File: src/rtl/uart_fifo.sv
// uart_fifo: 8-N-1 UART with TX/RX FIFOs, sticky error flags and a maskable interrupt
module uart_fifo #(
  parameter int FREQ_HZ  = 12000000,
  parameter int BAUDS    = 115200,
  parameter int TX_DEPTH = 16,
  parameter int RX_DEPTH = 16
) (
  input  logic        clk,
  input  logic        reset_n_i,
  input  logic        sel_i,
  input  logic        wr_i,
  input  logic        rd_i,
  input  logic [3:0]  addr_i,
  input  logic [31:0] wdata_i,
  output logic [31:0] rdata_o,
  input  logic        rx_i,
  output logic        tx_o,
  output logic        irq_o
);
  localparam int TAW = $clog2(TX_DEPTH);
  localparam int RAW = $clog2(RX_DEPTH);
  localparam logic [15:0] DIV_RST = 16'(FREQ_HZ / BAUDS);
  localparam logic [1:0] S_IDLE = 2'd0, S_START = 2'd1, S_DATA = 2'd2, S_STOP = 2'd3;
  logic [7:0] tx_mem_q [TX_DEPTH];
  logic [7:0] rx_mem_q [RX_DEPTH];
  logic [TAW-1:0] tx_wp_q, tx_wp_d, tx_rp_q, tx_rp_d;
  logic [TAW:0] tx_cnt_q, tx_cnt_d;
  logic [RAW-1:0] rx_wp_q, rx_wp_d, rx_rp_q, rx_rp_d;
  logic [RAW:0] rx_cnt_q, rx_cnt_d;
  logic [1:0] ctrl_q, ctrl_d;
  logic [15:0] div_q, div_d;
  logic ovf_q, ovf_d, ferr_q, ferr_d, irq_q, irq_d;
  logic [1:0] txs_q, txs_d, rxs_q, rxs_d;
  logic [15:0] txb_q, txb_d, txdiv_q, txdiv_d, rxb_q, rxb_d, rxdiv_q, rxdiv_d;
  logic [7:0] txsh_q, txsh_d, rxsh_q, rxsh_d;
  logic [2:0] txbit_q, txbit_d, rxbit_q, rxbit_d, sync_q, sync_d;
  logic tx_q, tx_d;
  logic wr_en, rd_en, tx_push, tx_pop, rx_push, rx_pop, set_ovf, set_ferr;
  logic tx_full, tx_empty, rx_full, rx_valid, tx_busy, tx_end, rx_end, rx_s, rx_p;
  logic unused_wdata;
  assign unused_wdata = ^wdata_i[31:16];
  assign tx_o = tx_q;
  assign irq_o = irq_q;
  // FIFO status and bus strobe decode; a full TX FIFO still accepts a write when the shifter pops
  always_comb begin
    tx_full = tx_cnt_q[TAW];
    tx_empty = tx_cnt_q == '0;
    rx_full = rx_cnt_q[RAW];
    rx_valid = rx_cnt_q != '0;
    tx_busy = (txs_q != S_IDLE) | ~tx_empty;
    wr_en = sel_i & wr_i;
    rd_en = sel_i & rd_i;
    tx_push = wr_en & (addr_i == 4'h0) & (~tx_full | tx_pop);
    rx_pop = rd_en & (addr_i == 4'h0) & rx_valid;
    rx_s = sync_q[1];
    rx_p = sync_q[2];
  end
  // TX shifter: each state lasts the divisor latched when its byte was popped
  always_comb begin
    txs_d = txs_q;
    txb_d = txb_q + 16'd1;
    txdiv_d = txdiv_q;
    txsh_d = txsh_q;
    txbit_d = txbit_q;
    tx_pop = 1'b0;
    tx_end = txb_q == txdiv_q - 16'd1;
    case (txs_q)
      S_IDLE: begin
        txb_d = '0;
        if (!tx_empty) begin
          tx_pop = 1'b1;
          txs_d = S_START;
        end
      end
      S_START: if (tx_end) begin
        txs_d = S_DATA;
        txb_d = '0;
        txbit_d = '0;
      end
      S_DATA: if (tx_end) begin
        txb_d = '0;
        txbit_d = txbit_q + 3'd1;
        txsh_d = txsh_q >> 1;
        if (txbit_q == 3'd7) txs_d = S_STOP;
      end
      default: if (tx_end) begin
        txb_d = '0;
        txs_d = S_IDLE;
        if (!tx_empty) begin
          tx_pop = 1'b1;
          txs_d = S_START;
        end
      end
    endcase
    if (tx_pop) begin
      txsh_d = tx_mem_q[tx_rp_q];
      txdiv_d = div_q;
      txb_d = '0;
    end
    tx_d = txs_d == S_START ? 1'b0 : txs_d == S_DATA ? txsh_d[0] : 1'b1;
  end
  // RX receiver: start-bit validation at half a bit, then one sample per bit period
  always_comb begin
    sync_d = {sync_q[1:0], rx_i};
    rxs_d = rxs_q;
    rxb_d = rxb_q + 16'd1;
    rxdiv_d = rxdiv_q;
    rxsh_d = rxsh_q;
    rxbit_d = rxbit_q;
    rx_push = 1'b0;
    set_ovf = 1'b0;
    set_ferr = 1'b0;
    rx_end = rxb_q == rxdiv_q - 16'd1;
    case (rxs_q)
      S_IDLE: begin
        rxb_d = '0;
        if (rx_p & ~rx_s) begin
          rxs_d = S_START;
          rxdiv_d = div_q;
        end
      end
      S_START: if (rxb_q == (rxdiv_q >> 1)) begin
        rxb_d = '0;
        rxbit_d = '0;
        rxs_d = rx_s ? S_IDLE : S_DATA;
      end
      S_DATA: if (rx_end) begin
        rxb_d = '0;
        rxsh_d = {rx_s, rxsh_q[7:1]};
        rxbit_d = rxbit_q + 3'd1;
        if (rxbit_q == 3'd7) rxs_d = S_STOP;
      end
      default: if (rx_end) begin
        rxs_d = S_IDLE;
        set_ferr = ~rx_s;
        set_ovf = rx_s & rx_full;
        rx_push = rx_s & ~rx_full;
      end
    endcase
  end
  // FIFO pointers/counts, registers, sticky flags (set beats clear) and interrupt
  always_comb begin
    tx_wp_d = tx_wp_q + TAW'(tx_push);
    tx_rp_d = tx_rp_q + TAW'(tx_pop);
    tx_cnt_d = tx_cnt_q + (TAW+1)'(tx_push) - (TAW+1)'(tx_pop);
    rx_wp_d = rx_wp_q + RAW'(rx_push);
    rx_rp_d = rx_rp_q + RAW'(rx_pop);
    rx_cnt_d = rx_cnt_q + (RAW+1)'(rx_push) - (RAW+1)'(rx_pop);
    ctrl_d = wr_en & (addr_i == 4'h8) ? wdata_i[1:0] : ctrl_q;
    div_d = ~(wr_en & (addr_i == 4'hC)) ? div_q : wdata_i[15:0] < 16'd4 ? 16'd4 : wdata_i[15:0];
    ovf_d = set_ovf | (ovf_q & ~(wr_en & (addr_i == 4'h4) & wdata_i[3]));
    ferr_d = set_ferr | (ferr_q & ~(wr_en & (addr_i == 4'h4) & wdata_i[4]));
    irq_d = (ctrl_q[0] & rx_valid) | (ctrl_q[1] & tx_empty & ~tx_busy);
  end
  // Combinational register read-back
  always_comb begin
    rdata_o = addr_i == 4'h0 ? (rx_valid ? {24'd0, rx_mem_q[rx_rp_q]} : 32'd0)
            : addr_i == 4'h4 ? {26'd0, tx_busy, ferr_q, ovf_q, tx_empty, rx_valid, tx_full}
            : addr_i == 4'h8 ? {30'd0, ctrl_q}
            : addr_i == 4'hC ? {16'd0, div_q} : 32'd0;
  end
  // FIFO storage needs no reset; validity comes from the counts
  always_ff @(posedge clk) begin
    if (tx_push) tx_mem_q[tx_wp_q] <= wdata_i[7:0];
    if (rx_push) rx_mem_q[rx_wp_q] <= rxsh_q;
  end
  // State registers with asynchronous reset
  always_ff @(posedge clk or negedge reset_n_i) begin
    if (!reset_n_i) begin
      tx_wp_q <= '0;
      tx_rp_q <= '0;
      tx_cnt_q <= '0;
      rx_wp_q <= '0;
      rx_rp_q <= '0;
      rx_cnt_q <= '0;
      ctrl_q <= '0;
      div_q <= DIV_RST;
      ovf_q <= 1'b0;
      ferr_q <= 1'b0;
      irq_q <= 1'b0;
      txs_q <= S_IDLE;
      txb_q <= '0;
      txdiv_q <= DIV_RST;
      txsh_q <= '0;
      txbit_q <= '0;
      tx_q <= 1'b1;
      rxs_q <= S_IDLE;
      rxb_q <= '0;
      rxdiv_q <= DIV_RST;
      rxsh_q <= '0;
      rxbit_q <= '0;
      sync_q <= 3'b111;
    end else begin
      tx_wp_q <= tx_wp_d;
      tx_rp_q <= tx_rp_d;
      tx_cnt_q <= tx_cnt_d;
      rx_wp_q <= rx_wp_d;
      rx_rp_q <= rx_rp_d;
      rx_cnt_q <= rx_cnt_d;
      ctrl_q <= ctrl_d;
      div_q <= div_d;
      ovf_q <= ovf_d;
      ferr_q <= ferr_d;
      irq_q <= irq_d;
      txs_q <= txs_d;
      txb_q <= txb_d;
      txdiv_q <= txdiv_d;
      txsh_q <= txsh_d;
      txbit_q <= txbit_d;
      tx_q <= tx_d;
      rxs_q <= rxs_d;
      rxb_q <= rxb_d;
      rxdiv_q <= rxdiv_d;
      rxsh_q <= rxsh_d;
      rxbit_q <= rxbit_d;
      sync_q <= sync_d;
    end
  end
endmodule

File: config.mk
export PLATFORM = ihp-sg13g2
export DESIGN_NAME = uart_fifo
export DESIGN_NICKNAME = d
export VERILOG_FILES = /design/src/rtl/uart_fifo.sv
export SDC_FILE = /design/constraint.sdc
export NUM_CORES = 1
export LEC_CHECK = 0
export ABC_CLOCK_PERIOD_IN_PS = 3600
export BUFFER_PORTS_ARGS = -buffer_cell sg13g2_buf_2
export CAP_MARGIN = 15
export CORE_MARGIN = 22
export CORE_UTILIZATION = 30
export DETAILED_ROUTE_END_ITERATION = 10
export HOLD_SLACK_MARGIN = 0.02
export RECOVER_POWER = 50
export SYNTH_ARGS = -nofsm -noshare
export SYNTH_HDL_FRONTEND = slang
export SYNTH_SLANG_ARGS = --single-unit
File: constraint.sdc
create_clock -name clk -period 3.6 [get_ports clk]
set_clock_uncertainty 0.1 [all_clocks]
set_input_delay 0.54 -clock clk [delete_from_list [all_inputs] [get_ports clk]]
set_output_delay 0.54 -clock clk [all_outputs]
set_load 0.01 [all_outputs]
# Word-level counts from Yosys, hierarchy flattened
# Memory sizes are Yosys's and may differ from the RTL's.
# Cells that the tools add are included.
# word_totals
regBits	141
latchBits	0
ram_bits	256
mem_bits_ro	0
in_bits	42
output_inout_bits	34
elab_cells	161
n_memories	2
# classes
addsub	14
multipliers	0
div_mod_pow	0
magnitude_cmp	1
eq_ne	20
shift	0
mux	50
bitwise_logic	31
reduce_logical	19
# memory_table
name	words	width	read_ports	rd_clocked_by_memory_dff	write_ports	line	rtl
rx_mem_q	16	8	1	0	1	25	logic [7:0] rx_mem_q [RX_DEPTH];
tx_mem_q	16	8	1	0	1	24	logic [7:0] tx_mem_q [TX_DEPTH];
# op_table
op	n
16-bit two-way mux	10
16-bit case mux with 3 select lines	1
16-bit by 1-bit adder with 16-bit output (second input constant)	2
16-bit == test	2
8-bit two-way mux	4
16-bit by 1-bit subtractor with 16-bit output (second input constant)	2
2-bit two-way mux	11
1-bit bitwise AND	19
4-bit by 1-bit adder with 4-bit output	4
16-bit by 15-bit == test with 1-bit output	1
16-bit by 3-bit less-than comparator with 1-bit output (second input constant)	1
1-bit two-way mux	15
3-bit two-way mux	4
2-bit != test (second input constant)	6
2-bit case mux with 3 select lines	2
3-bit case mux with 2 select lines	2
5-bit by 1-bit adder with 5-bit output	2
2-bit nonzero test	5
5-bit by 1-bit subtractor with 5-bit output	2
4-bit == test (second input constant)	2
1-bit inverter	7
3-bit by 1-bit adder with 3-bit output (second input constant)	2
2-bit by 1-bit == test with 1-bit output (second input constant)	3
2-bit == test (second input constant)	3
14 further kinds	23

# Logic depth before layout (Yosys ltp)
# Gate-level depths: netlist of the first run.
# logic_depth
word_depth	8
ltp_mapped	15
ltp_nobuf	9

# Worst setup path before layout of the first run
# OpenSTA, ideal clock, no wires.
# synth_timing
path_kind	register -> register
startpoint	register txdiv_q[0]
endpoint	memory tx_mem_q[12][3]
setup_time_ps	122
t_arrival_ps	1855
required_ps	3378
slack_ps	1522
path_stages_with_launch	15
path_buffers	5
period_less_slack_ps	2078
path_cell_list	dfrbpq_1 -> or2_1 -> buf_2 -> or3_1 -> buf_1 -> or4_1 -> nand3_1 -> and4_1 -> nand3_1 -> buf_2 -> o21ai_1 -> buf_4 -> and4_1 -> buf_4 -> mux2_1
# synth_via
elab_chain_len	8
# synth_rtl
element	line	rtl
start: declaration	34	logic [15:0] txb_q, txb_d, txdiv_q, txdiv_d, rxb_q, rxb_d, rxdiv_q, rxdiv_d;
start signal: assignment	207	txdiv_q <= txdiv_d;
16-bit by 1-bit subtractor with 16-bit output	66	tx_end = txb_q == txdiv_q - 16'd1;
16-bit == test	66	
1-bit two-way mux	86	default: if (tx_end) begin
1-bit case mux with 2 select lines	67	case (txs_q)
1-bit OR	53	tx_push = wr_en & (addr_i == 4'h0) & (~tx_full | tx_pop);
1-bit bitwise AND	53	
1-bit two-way mux	164	if (tx_push) tx_mem_q[tx_wp_q] <= wdata_i[7:0];
1-bit two-way mux (not written as such)	164	
end: declaration	24	
# No other way between the ends.

# Worst setup path after layout of the first run
# layout_timing
startpoint	register rxdiv_q[1]
endpoint	memory rx_mem_q[3][1]
# layout_via
elab_chain_len	6
# layout_rtl
element	line	rtl
start: declaration	34	
start signal: assignment	213	rxdiv_q <= rxdiv_d;
16-bit by 1-bit subtractor with 16-bit output	113	rx_end = rxb_q == rxdiv_q - 16'd1;
16-bit == test	113	
1-bit two-way mux	133	default: if (rx_end) begin
1-bit two-way mux	114	case (rxs_q)
1-bit two-way mux	165	if (rx_push) rx_mem_q[rx_wp_q] <= rxsh_q;
1-bit two-way mux (not written as such)	165	
end: declaration	25	
# No other way between the ends.

==> reports/results.ini, run 1 <==
[power_and_ir_drop]
power.share.clock = 0.346
power_frac_comb = 0.087
switching_part_of_the_total = 0.1706
pwr-share-seq = 0.567
internal_power_mw = 9.502
vdd_drop_max_v = 0.007697
power.static_leakage_nw = 5160
power_per_cell_area_nw_per_um2 = 282.9
power_switching_mw = 1.956

[yosys]
sequential_element_share_of_the_synthesized_area = 0.5395
synth_largest_type_area_fraction = 0.5395
synthesis.area_um2 = 36050
yosys_synthesis_warning_count = 1
post_synth_inst_count = 1624
synth_top_cell_by_area = sg13g2_dfrbpq_1
netlist_top_cells_count = sg13g2_dfrbpq_1, sg13g2_mux2_1, sg13g2_buf_1
avgSynthCellArea_um2 = 22.20
synth_most_common_cell = sg13g2_dfrbpq_1
synthFlopType = sg13g2_dfrbpq_1
post_synth_num_cell_types = 37
synth.ff_latch_count = 397
yosys-top-cells-area = sg13g2_dfrbpq_1, sg13g2_mux2_1, sg13g2_mux4_1

[clocking]
clock_latency_reported_for_the_late_side_of_the_worst_skew_pair_ns = 0.29
hold_buffers = 0
maximum_count_of_clock_buffers_along_a_single_path = 3
tritoncts = built
cts_post_setup_buffers_inserted = 0
cts.sinks = 397
clkTransAtPathRegs_ns = 0.02
htreeDepth = 3
cts.repair.resized = 0
cts_buffers = 59
cts_root_buf = sg13g2_buf_16

[sta]
fanout_violations = 0
fin_tns_setup_ns = 0
setup_viol_count_final = 0
finalHoldViolCount = 0
finalHoldWorstSlack_ns = 0.09521
slew-limit-headroom = 0.7818
final_max_slew_viol_count = 0
rsz_0062_raised_after_global_routing = no
maxClockFrequency_mhz = 323.4
worst_pin_slew_ns = 0.5470
fin_crit_sh = 0.8589
finalWorstPathRequiredPeriod_ns = 3.092

[min_path]
whs_endpoint = sync_q[1]
hold_path.class = flip-flop to flip-flop
min_path_cells = 0
timing.hold.worst.start = sync_q[0]

[die]
initial_utilization = 0.3024
die_height_um = 390.7
placeableCoreArea_um2 = 119200
die_area_um2 = 152600
die-width_um = 390.7
tapcell.inserted = 0
total_i_o_pin_count = 76
core.rowCount = 91

[routing]
remaining_drc_errors = 0
route.antenna.remaining_nets = 0
totalWireLength_um = 62550
maxUsedRoutingLayer = Metal5
wl_metal2_um = 31930
num_vias = 12004
avgRoutedWirePerCell_um = 32.44
route.detailed.vias_per_inst = 6.226
metal4_wirelength_um = 602
first_iter_violations = 484
drtPass1Iterations = 4
metal3_wirelength_um = 30000

[global_routing]
antenna_violations_before_repair = 0
grt_pass1_wl_um = 96050
vias_in_the_first_global_route = 13165
maximum_number_of_pins_on_one_net_before_global_route_repair = 9
track_usage = 0.05321
grt_overflow = 0

[finish]
num_antenna_cells = 0
fill_cells = 7366
area_growth_pct = 12.38
final_nets = 1965
post_route_cells_drive_above_1_share = 0.05135

[setup_path]
required_time_of_the_worst_setup_path_ns = 3.67
worstRegToRegCells = 10
rr_endpoint = rx_mem_q[3][1]
arrival_ns = 3.16
critical_path_class = flip-flop to flip-flop
critPathCaptureType = flip-flop
rrSetupSlack_ns = 0.51
crit-reg2reg-launch = rxdiv_q[1]
timing.critical_path.from_type = flip-flop
crit_path_max_fanout = 8

[status]
status = complete, no violations

[placement]
gp_congestion = 0.4879
place_hpwl_um = 46910
placement.io_buffers = 43

[job]
max_cap_viols = 0

## power groups by stage
stage / Clock [mW] / Combinational [mW] / Sequential (mW)
after global routing: 4.16 / 1.07 / 6.53
after global placement: 0 / 0.968 / 6.54
after detailed placement: 0 / 0.984 / 6.55
final: 3.97 / 0.992 / 6.50
after CTS: 4.00 / 0.991 / 6.50
after floorplan: 0 / 0.953 / 6.40
## metal layers
layer,GRT usage,vias to the layer above
Metal1,-,6371
Metal2,0.1219,5531
Metal3,0.09328,100
Metal4,0.0001099,2
Metal5,0,-
## sequential cells by signal (all words and copies together) (netlist names), 2 cells and up
name,count
rxs_q,2
ctrl_q,2
sync_q,3
rxsh_q,8
tx_cnt_q,5
div_q,16
rx_mem_q,128
rxdiv_q,16
tx_mem_q,128
txsh_q,8
tx_wp_q,4
rx_rp_q,4
txdiv_q,16
rx_cnt_q,5
tx_rp_q,4
txb_q,16
rxbit_q,3
rx_wp_q,4
txbit_q,3
rxb_q,16
txs_q,2
## critical path: stages, from the launching register on
cell and delay, ns:
sg13g2_dfrbpq_1 0.23, sg13g2_or2_1 0.17, sg13g2_nor4_1 0.49, sg13g2_nand4_1 0.23
sg13g2_nand4_1 0.17, sg13g2_nand4_1 0.16, sg13g2_nor3_1 0.36, sg13g2_and2_1 0.25
sg13g2_buf_1 0.19, sg13g2_and3_1 0.39, sg13g2_mux2_1 0.24
## how the worst max path moves through the flow
stage | slack, ns | startpoint | end | cells after the start
3_3_place_gp | 0.59 | txdiv_q[0] | tx_mem_q[0][3] | 12
2_1_floorplan | 1.52 | txdiv_q[0] | tx_mem_q[12][3] | 14
6_report | 0.51 | rxdiv_q[1] | rx_mem_q[3][1] | 10
4_1_cts | 0.50 | txdiv_q[0] | tx_mem_q[3][5] | 12
3_5_place_dp | 0.53 | txdiv_q[0] | tx_mem_q[14][6] | 10
5_1_grt | 0.17 | rxdiv_q[1] | rx_mem_q[3][1] | 10
## cell usage in the layout, fill, tap and decap left out, types with 9 or more instances in the layout
cell type,netlist,layout
sg13g2_o21ai_1,48,48
sg13g2_and4_1,15,15
sg13g2_buf_16,0,65
sg13g2_nand3_1,49,49
sg13g2_and2_1,15,16
sg13g2_a22oi_1,14,14
sg13g2_mux2_1,324,324
sg13g2_buf_1,166,153
sg13g2_tielo,1,16
sg13g2_xnor2_1,49,49
sg13g2_buf_2,20,30
sg13g2_nor3_1,36,38
sg13g2_nor2_1,71,71
sg13g2_and3_1,9,9
sg13g2_nor2b_1,30,30
sg13g2_nand3b_1,10,10
sg13g2_tiehi,1,256
sg13g2_xor2_1,43,43
sg13g2_nand2b_1,17,17
sg13g2_or2_1,9,9
sg13g2_dfrbpq_1,397,397
sg13g2_inv_1,40,40
sg13g2_a21oi_1,33,33
sg13g2_nand4_1,15,15
sg13g2_mux4_1,75,75
sg13g2_nand2_1,61,61
sg13g2_nor4_1,17,18
sg13g2_a21o_1,13,13
## layout make-up
class	instances	area (µm²)	area share
Clock buffer	66	2972	0.07336
Inverter	40	217.7	0.005374
Multi-Input combinational cell	970	14520	0.3584
Sequential cell	397	19450	0.4800
Tie cell	272	1974	0.04873
Timing Repair Buffer	183	1383	0.03413
## metrics by stage
step / setup slack (ns) / utilization / power, mW / area, µm² / cells
floorplan: 1.522 / - / 7.355 / 38010 / 1894
global placement: 0.5922 / 0.3154 / 7.512 / 37600 / 1862
detailed placement: 0.5276 / 0.3154 / 7.534 / 37600 / 1862
CTS: 0.4972 / 0.3403 / 11.50 / 40570 / 1928
global route: 0.1659 / 0.3399 / 11.76 / 40510 / 1928
finish: 0.5081 / 0.3399 / 11.46 / 40510 / 1928
## logic make-up after synthesis
logic type                synth area share
AOI/OAI and AO/OA                  0.02998
xor gates and xnor gates           0.03704
buffers and inverters              0.05667
DFF                                 0.5395
muxes                               0.2423
other                            0.0004026
and+or+nand+nor                    0.09411
Note: power is estimated with default switching activity, not from simulation.
==> inputs of run 2 (changes only) <==
--- a/config.mk
+++ b/config.mk
@@ -10,4 +10,6 @@
 export CAP_MARGIN = 15
+export CORE_ASPECT_RATIO = 2
 export CORE_MARGIN = 22
 export CORE_UTILIZATION = 30
+export CTS_BUF_LIST = sg13g2_buf_8
 export DETAILED_ROUTE_END_ITERATION = 10
--- a/constraint.sdc
+++ b/constraint.sdc
@@ -4,2 +4,2 @@
 set_output_delay 0.54 -clock clk [all_outputs]
-set_load 0.01 [all_outputs]
+set_load 0.005 [all_outputs]
==> run 2 against run 1 <==
  * Non-clock buffer count decreased by 3
  * Clock power fell by 38%
  * Worst hold slack better by 0.0061 ns
  * Die area increased by 1.2%
  * Maximum frequency decreased by 1.7%
  * First-iteration DRC count increased by 42%
  * Register-to-register slack worse by 0.05 ns
  * Core utilization fell by 1.2 points
  * Cell count down 0.16%
  * Highest routed layer unchanged
  * Routed wire length up 7.3%
  * Design area down 3.5%
==> reports/results.ini, run 2 (synthesis results as in run 1) <==
[global_routing]
maximum_number_of_pins_on_one_net_before_global_route_repair = 9  ; unchanged
antenna_violations_before_repair = 3  ; +3
track_usage = 0.05666  ; +0.003448
grt_overflow = 0  ; unchanged
grt_pass1_wl_um = 100900  ; +5.1%
vias_in_the_first_global_route = 13094  ; -0.54%

[setup_path]
critical_path_class = flip-flop to flip-flop
crit_path_top_delay_cell = sg13g2_nor4_1
required_time_of_the_worst_setup_path_ns = 3.71  ; +0.04 ns
rrSetupSlack_ns = 0.46  ; -0.05 ns
worstRegToRegCells = 11  ; +1
critPathCaptureType = flip-flop
timing.critical_path.from_type = flip-flop
critical_path.max_stage_delay_ns = 0.54  ; +0.05 ns
rr_endpoint = rx_mem_q[13][5]
cpMostUsedCell = sg13g2_nand4_1
arrival_ns = 3.25  ; +0.09 ns
crit-reg2reg-launch = rxdiv_q[1]
crit_path_cell_trace = or2_1, nor4_1, nand4_1, nand4_1, nand4_1, nor3_2, and2_1, buf_1, nand4_1, buf_1, mux2_1
crit_path_max_fanout = 8  ; unchanged

[placement]
placedCellCount = 1859  ; -0.16%
gp_congestion = 0.5069  ; +3.9%
postPlaceCellArea_um2 = 37580  ; about the same
placement.io_buffers = 43  ; unchanged
place_hpwl_um = 51790  ; +10%

[routing]
wl_metal2_um = 39950  ; +25%
totalWireLength_um = 67140  ; +7.3%
drtPass1Iterations = 4  ; unchanged
remaining_drc_errors = 0  ; unchanged
metal3_wirelength_um = 25630  ; -15%
num_vias = 12622  ; +5.1%
first_iter_violations = 685  ; +42%
route.antenna.remaining_nets = 0  ; unchanged
route.detailed.vias_per_inst = 6.557  ; +5.3%
metal4_wirelength_um = 1535  ; +150%
avgRoutedWirePerCell_um = 34.88  ; +7.5%

[min_path]
min_path_cells = 0  ; unchanged
hold_path.class = flip-flop to flip-flop
timing.hold.worst.start = sync_q[0]
whs_endpoint = sync_q[1]

[status]
status = complete, no violations

[sta]
finalWorstPathRequiredPeriod_ns = 3.145  ; +0.05287 ns
fin_crit_sh = 0.8736  ; +0.01469
finalHoldViolCount = 0  ; unchanged
worst_pin_slew_ns = 0.6222  ; +0.07515 ns
fin_tns_setup_ns = 0  ; unchanged
slew-limit-headroom = 0.7519  ; -0.02997
rsz_0062_raised_after_global_routing = no
finalHoldWorstSlack_ns = 0.1013  ; +0.006108 ns
maxClockFrequency_mhz = 318.0  ; -1.7%
fanout_violations = 0  ; unchanged
final_max_slew_viol_count = 0  ; unchanged
setup_viol_count_final = 0  ; unchanged

[clocking]
cts.sinks = 397  ; unchanged
cts_post_setup_buffers_inserted = 0  ; unchanged
clock_latency_reported_for_the_late_side_of_the_worst_skew_pair_ns = 0.33  ; +0.04 ns
cts.repair.resized = 0  ; unchanged
htreeDepth = 3  ; unchanged
maximum_count_of_clock_buffers_along_a_single_path = 3  ; unchanged
cts_root_buf = sg13g2_buf_8
tritoncts = built
clkTransAtPathRegs_ns = 0.03  ; about the same
hold_buffers = 0  ; unchanged
cts_buffers = 59  ; unchanged

[die]
total_i_o_pin_count = 76  ; unchanged
tapcell.inserted = 0  ; unchanged
placeableCoreArea_um2 = 119400  ; +0.13%
core.rowCount = 129  ; +42%
die_height_um = 534.3  ; +37%
die_area_um2 = 154500  ; +1.2%
initial_utilization = 0.3020  ; -0.0004045
die-width_um = 289.1  ; -26%

[finish]
finalInstanceArea_um2 = 39090  ; -3.5%
final_nets = 1962  ; -0.15%
layout.cells.most_common_list = sg13g2_dfrbpq_1, sg13g2_mux2_1, sg13g2_tiehi
area_growth_pct = 8.430
fill_cells = 7572  ; +2.8%
largestRegisters = rx_mem_q: 128 flops, tx_mem_q: 128 flops
instances_no_fill = 1925  ; -0.16%
post_route_cells_drive_above_1_share = 0.05403  ; +0.002677
final_common_cell = sg13g2_dfrbpq_1
num_antenna_cells = 0  ; unchanged

[power_and_ir_drop]
power_per_cell_area_nw_per_um2 = 254.8  ; -9.9%
internal_power_mw = 8.192  ; -14%
vdd_drop_max_v = 0.004387  ; -43%
post-layout-total-power_mw = 9.961  ; -13%
power.static_leakage_nw = 5198  ; +0.72%
power.share.clock = 0.249  ; -0.097
pwr-share-seq = 0.652  ; +0.085
power_switching_mw = 1.763  ; -9.8%
power_frac_comb = 0.099  ; +0.012
switching_part_of_the_total = 0.1770  ; +0.006406

[job]
max_cap_viols = 0  ; unchanged

## run 2: cell count changes in the layout (fill, tap and decap cells not counted)
cell           delta
sg13g2_buf_16    -65
sg13g2_buf_8     +65
sg13g2_buf_1      -7
sg13g2_buf_2      +4
sg13g2_nor3_1     -1
sg13g2_nor3_2     +1
## run 2: stage by stage
stage	utilization	worst slack, ns
after global routing	0.3275	0.2199
after CTS	0.3279	0.6581
after floorplan	-	1.522
after detailed placement	0.3148	0.6860
final	0.3275	0.4552
after global placement	0.3148	0.7418
## run 2: power by group through the flow
stage	logic [mW]	clock network, mW	registers (mW)
floorplan	0.950	0	6.40
global placement	0.951	0	6.55
detailed placement	0.979	0	6.56
CTS	0.983	2.51	6.50
global route	1.07	2.66	6.53
finish	0.986	2.48	6.50
## run 2: worst max-delay path by stage
stage | cells past startpoint | slack (ns) | startpoint | endpoint
CTS | 11 | 0.66 | txdiv_q[0] | tx_mem_q[13][0]
detailed placement | 11 | 0.69 | txdiv_q[0] | tx_mem_q[13][0]
floorplan | 14 | 1.52 | txdiv_q[0] | tx_mem_q[12][3]
global route | 11 | 0.22 | rxdiv_q[1] | rx_mem_q[13][1]
global placement | 11 | 0.74 | txdiv_q[0] | tx_mem_q[13][7]
finish | 11 | 0.46 | rxdiv_q[1] | rx_mem_q[13][5]
## run 2: final cells by class
cell class	count	area, µm²	area share
clock buffer	66	1557	0.03982
inverter	40	217.7	0.005570
multi-input combinational	970	14530	0.3716
sequential	397	19450	0.4975
tie	272	1974	0.05050
timing repair buffer	180	1368	0.03500
## run 2: critical path: cells and delay by family (launching register included)
kind,cells,cell delay (ns)
buf+inv,2,0.45
flops,1,0.23
mux,1,0.18
simple gates,8,2.07
## run 2: metal layers
layer,share of wire,vias up,track usage
Metal5,0.00030,-,0
Metal3,0.38,218,0.07565
Metal4,0.023,4,0.001519
Metal1,-,6393,-
Metal2,0.60,6007,0.1585
==> inputs of run 3 (changes only) <==
Settings changed: ABC_AREA set to 1.
==> run 3 against run 2 <==
  * Die area rose by 0.75%
  * Synthesized cell count grew 47%
  * Count of clock-buffer cells in the layout unchanged
  * Global-route usage increased by 0.48 points
  * Via count increased by 31%
  * Largest cell class unchanged
  * Highest routed layer is now Metal4
==> reports/results.ini, run 3 <==
[clocking]
cts_post_setup_buffers_inserted = 0  ; unchanged
cts.sinks = 397  ; unchanged
maximum_count_of_clock_buffers_along_a_single_path = 3  ; unchanged
cts.repair.resized = 0  ; unchanged
clkTransAtPathRegs_ns = 0.04  ; about the same
clock_latency_reported_for_the_late_side_of_the_worst_skew_pair_ns = 0.33  ; about the same
tritoncts = built
cts_root_buf = sg13g2_buf_8
hold_buffers = 0  ; unchanged
htreeDepth = 3  ; unchanged
cts_buffers = 59  ; unchanged

[setup_path]
critPathCaptureType = flip-flop
critical_path_class = flip-flop to flip-flop
timing.critical_path.from_type = flip-flop
rr_endpoint = tx_mem_q[12][3]
rrSetupSlack_ns = 0.37  ; -0.08 ns
cpMostUsedCell = sg13g2_nand3_1
crit-reg2reg-launch = txdiv_q[1]
required_time_of_the_worst_setup_path_ns = 3.69  ; -0.02 ns
crit_path_top_delay_cell = sg13g2_nand3_1
worstRegToRegCells = 19  ; +8
crit_path_cell_trace = nor2_2, nand3_1, nor3_2, nand3_1, nor3_2, nand3_1, nor2_2, nand2_2, a21oi_1, nand2_1, nand2_1, nand3_1, nand2_2, nand2_2, a21oi_2, buf_1, nand3_1, buf_2, o21ai_1
critical_path.max_stage_delay_ns = 0.32  ; -0.22 ns
crit_path_max_fanout = 8  ; unchanged
arrival_ns = 3.31  ; +0.06 ns
critPathTopFamily = simple AND/OR/NAND/NOR gates
cp.buffers_inverters = 2  ; unchanged

[routing]
avgRoutedWirePerCell_um = 26.61  ; -24%
route.detailed.vias_per_inst = 5.985  ; -8.7%
totalWireLength_um = 73580  ; +9.6%
route.antenna.remaining_nets = 0  ; unchanged
drtPass1Iterations = 5  ; +1
num_vias = 16549  ; +31%
remaining_drc_errors = 0  ; unchanged
first_iter_violations = 1130  ; +65%

[min_path]
whs_endpoint = sync_q[1]
timing.hold.worst.start = sync_q[0]
hold_path.class = flip-flop to flip-flop
min_path_cells = 0  ; unchanged

[finish]
final_common_cell = sg13g2_o21ai_1
post_route_cells_drive_above_1_share = 0.04665  ; -0.007371
area_growth_pct = 9.002
layout.cells.most_common_list = sg13g2_o21ai_1, sg13g2_nand2_1, sg13g2_dfrbpq_1
num_antenna_cells = 0  ; unchanged
largestRegisters = rx_mem_q: 128 flops, tx_mem_q: 128 flops
fill_cells = 8076  ; +6.7%
final_nets = 2802  ; +43%

[global_routing]
antenna_violations_before_repair = 0  ; -3
vias_in_the_first_global_route = 15417  ; +18%
grt_overflow = 0  ; unchanged
maximum_number_of_pins_on_one_net_before_global_route_repair = 9  ; unchanged
grt_pass1_wl_um = 109200  ; +8.3%
track_usage = 0.06147  ; +0.004815

[placement]
gp_congestion = 0.5073  ; about the same
place_hpwl_um = 57950  ; +12%
placement.io_buffers = 43  ; unchanged

[sta]
finalHoldWorstSlack_ns = 0.1031  ; +0.001800 ns
finalHoldViolCount = 0  ; unchanged
fanout_violations = 0  ; unchanged
worst_pin_slew_ns = 0.5968  ; -0.02540 ns
fin_crit_sh = 0.8960  ; +0.02244
maxClockFrequency_mhz = 310.0  ; -2.5%
finalWorstPathRequiredPeriod_ns = 3.226  ; +0.08079 ns
final_max_slew_viol_count = 0  ; unchanged
slew-limit-headroom = 0.7620  ; +0.01013
setup_viol_count_final = 0  ; unchanged
rsz_0062_raised_after_global_routing = no
fin_tns_setup_ns = 0  ; unchanged

[die]
total_i_o_pin_count = 76  ; unchanged
tapcell.inserted = 0  ; unchanged
die_area_um2 = 155600  ; +0.75%
die_height_um = 536.3  ; +0.39%
die-width_um = 290.2  ; +0.36%
core.rowCount = 130  ; +0.78%
initial_utilization = 0.3011  ; -0.0009549
placeableCoreArea_um2 = 120800  ; +1.2%

[yosys]
synthFlopType = sg13g2_dfrbpq_1
avgSynthCellArea_um2 = 15.19  ; -32%
yosys_synthesis_warning_count = 1  ; unchanged
synth_top_cell_by_area = sg13g2_dfrbpq_1
synth.ff_latch_count = 397  ; unchanged
post_synth_inst_count = 2394  ; +47%
synth_most_common_cell = sg13g2_o21ai_1
post_synth_num_cell_types = 31  ; -16%
synth_largest_type_area_fraction = 0.5349  ; -0.004551
sequential_element_share_of_the_synthesized_area = 0.5349  ; -0.004551
netlist_top_cells_count = sg13g2_o21ai_1, sg13g2_nand2_1, sg13g2_dfrbpq_1
yosys-top-cells-area = sg13g2_dfrbpq_1, sg13g2_o21ai_1, sg13g2_nand2_1
synthesis.area_um2 = 36360  ; +0.85%

[job]
max_cap_viols = 0  ; unchanged

[power_and_ir_drop]
power_switching_mw = 2.028  ; +15%
power.static_leakage_nw = 5186  ; -0.22%
internal_power_mw = 8.027  ; -2.0%
power.share.clock = 0.247  ; -0.002
vdd_drop_max_v = 0.004185  ; -4.6%
power_per_cell_area_nw_per_um2 = 253.8  ; -0.38%
switching_part_of_the_total = 0.2016  ; +0.02456
pwr-share-seq = 0.644  ; -0.008
power_frac_comb = 0.108  ; +0.009

[status]
status = complete, no violations

## run 3: final cells by class
type / instances / area (µm²) / area share
flip-flops and latches: 397 / 19450 / 0.4907
multi-input cells: 1518 / 13350 / 0.3368
inverters: 258 / 1408 / 0.03553
tie cells: 272 / 1974 / 0.04981
repair buffers: 254 / 1898 / 0.04789
clock buffers: 66 / 1557 / 0.03928
## run 3: power by group through the flow
stage	Combinational (mW)	Clock, mW	Sequential (mW)
after floorplan	0.882	0	6.42
after global placement	1.07	0	6.54
after detailed placement	1.09	0	6.54
after CTS	1.09	2.51	6.48
after global routing	1.23	2.66	6.50
final	1.09	2.49	6.48
## run 3: worst max-delay path by stage
stage          slack (ns)        from  cells after the start         endpoint
2_1_floorplan        1.04  txdiv_q[0]                     30  tx_mem_q[15][6]
3_3_place_gp         0.44  txdiv_q[0]                     19  tx_mem_q[12][3]
3_5_place_dp         0.36  txdiv_q[1]                     19  tx_mem_q[12][3]
4_1_cts              0.34  txdiv_q[0]                     19  tx_mem_q[12][7]
5_1_grt              0.02  txdiv_q[1]                     19  tx_mem_q[12][3]
6_report             0.37  txdiv_q[1]                     19  tx_mem_q[12][3]
## run 3: metal layers
metal	global-route usage	vias to the layer above	wire length [µm]
Metal2	0.1795	7505	42760
Metal1	-	8495	-
Metal5	0	-	0
Metal3	0.07380	549	25180
Metal4	0.004653	0	5650
## run 3: logic make-up after synthesis
family | after synthesis | synth area share
DFF | 397 | 0.5349
buffers and inverters | 477 | 0.09646
AOI/OAI and AO/OA | 637 | 0.1603
and+or+nand+nor | 807 | 0.1784
xor gates and xnor gates | 74 | 0.02954
other | 2 | 0.0003992
## run 3: per-stage QoR
stage	setup WS [ns]	total power, mW	instances	cell area, µm²	util
after CTS	0.3364	10.09	2765	39710	0.3288
after detailed placement	0.3637	7.630	2699	38150	0.3159
after global placement	0.4379	7.605	2699	38150	0.3159
final	0.3744	10.06	2765	39630	0.3282
after global routing	0.02248	10.39	2765	39630	0.3282
after floorplan	1.042	7.299	2664	38320	-
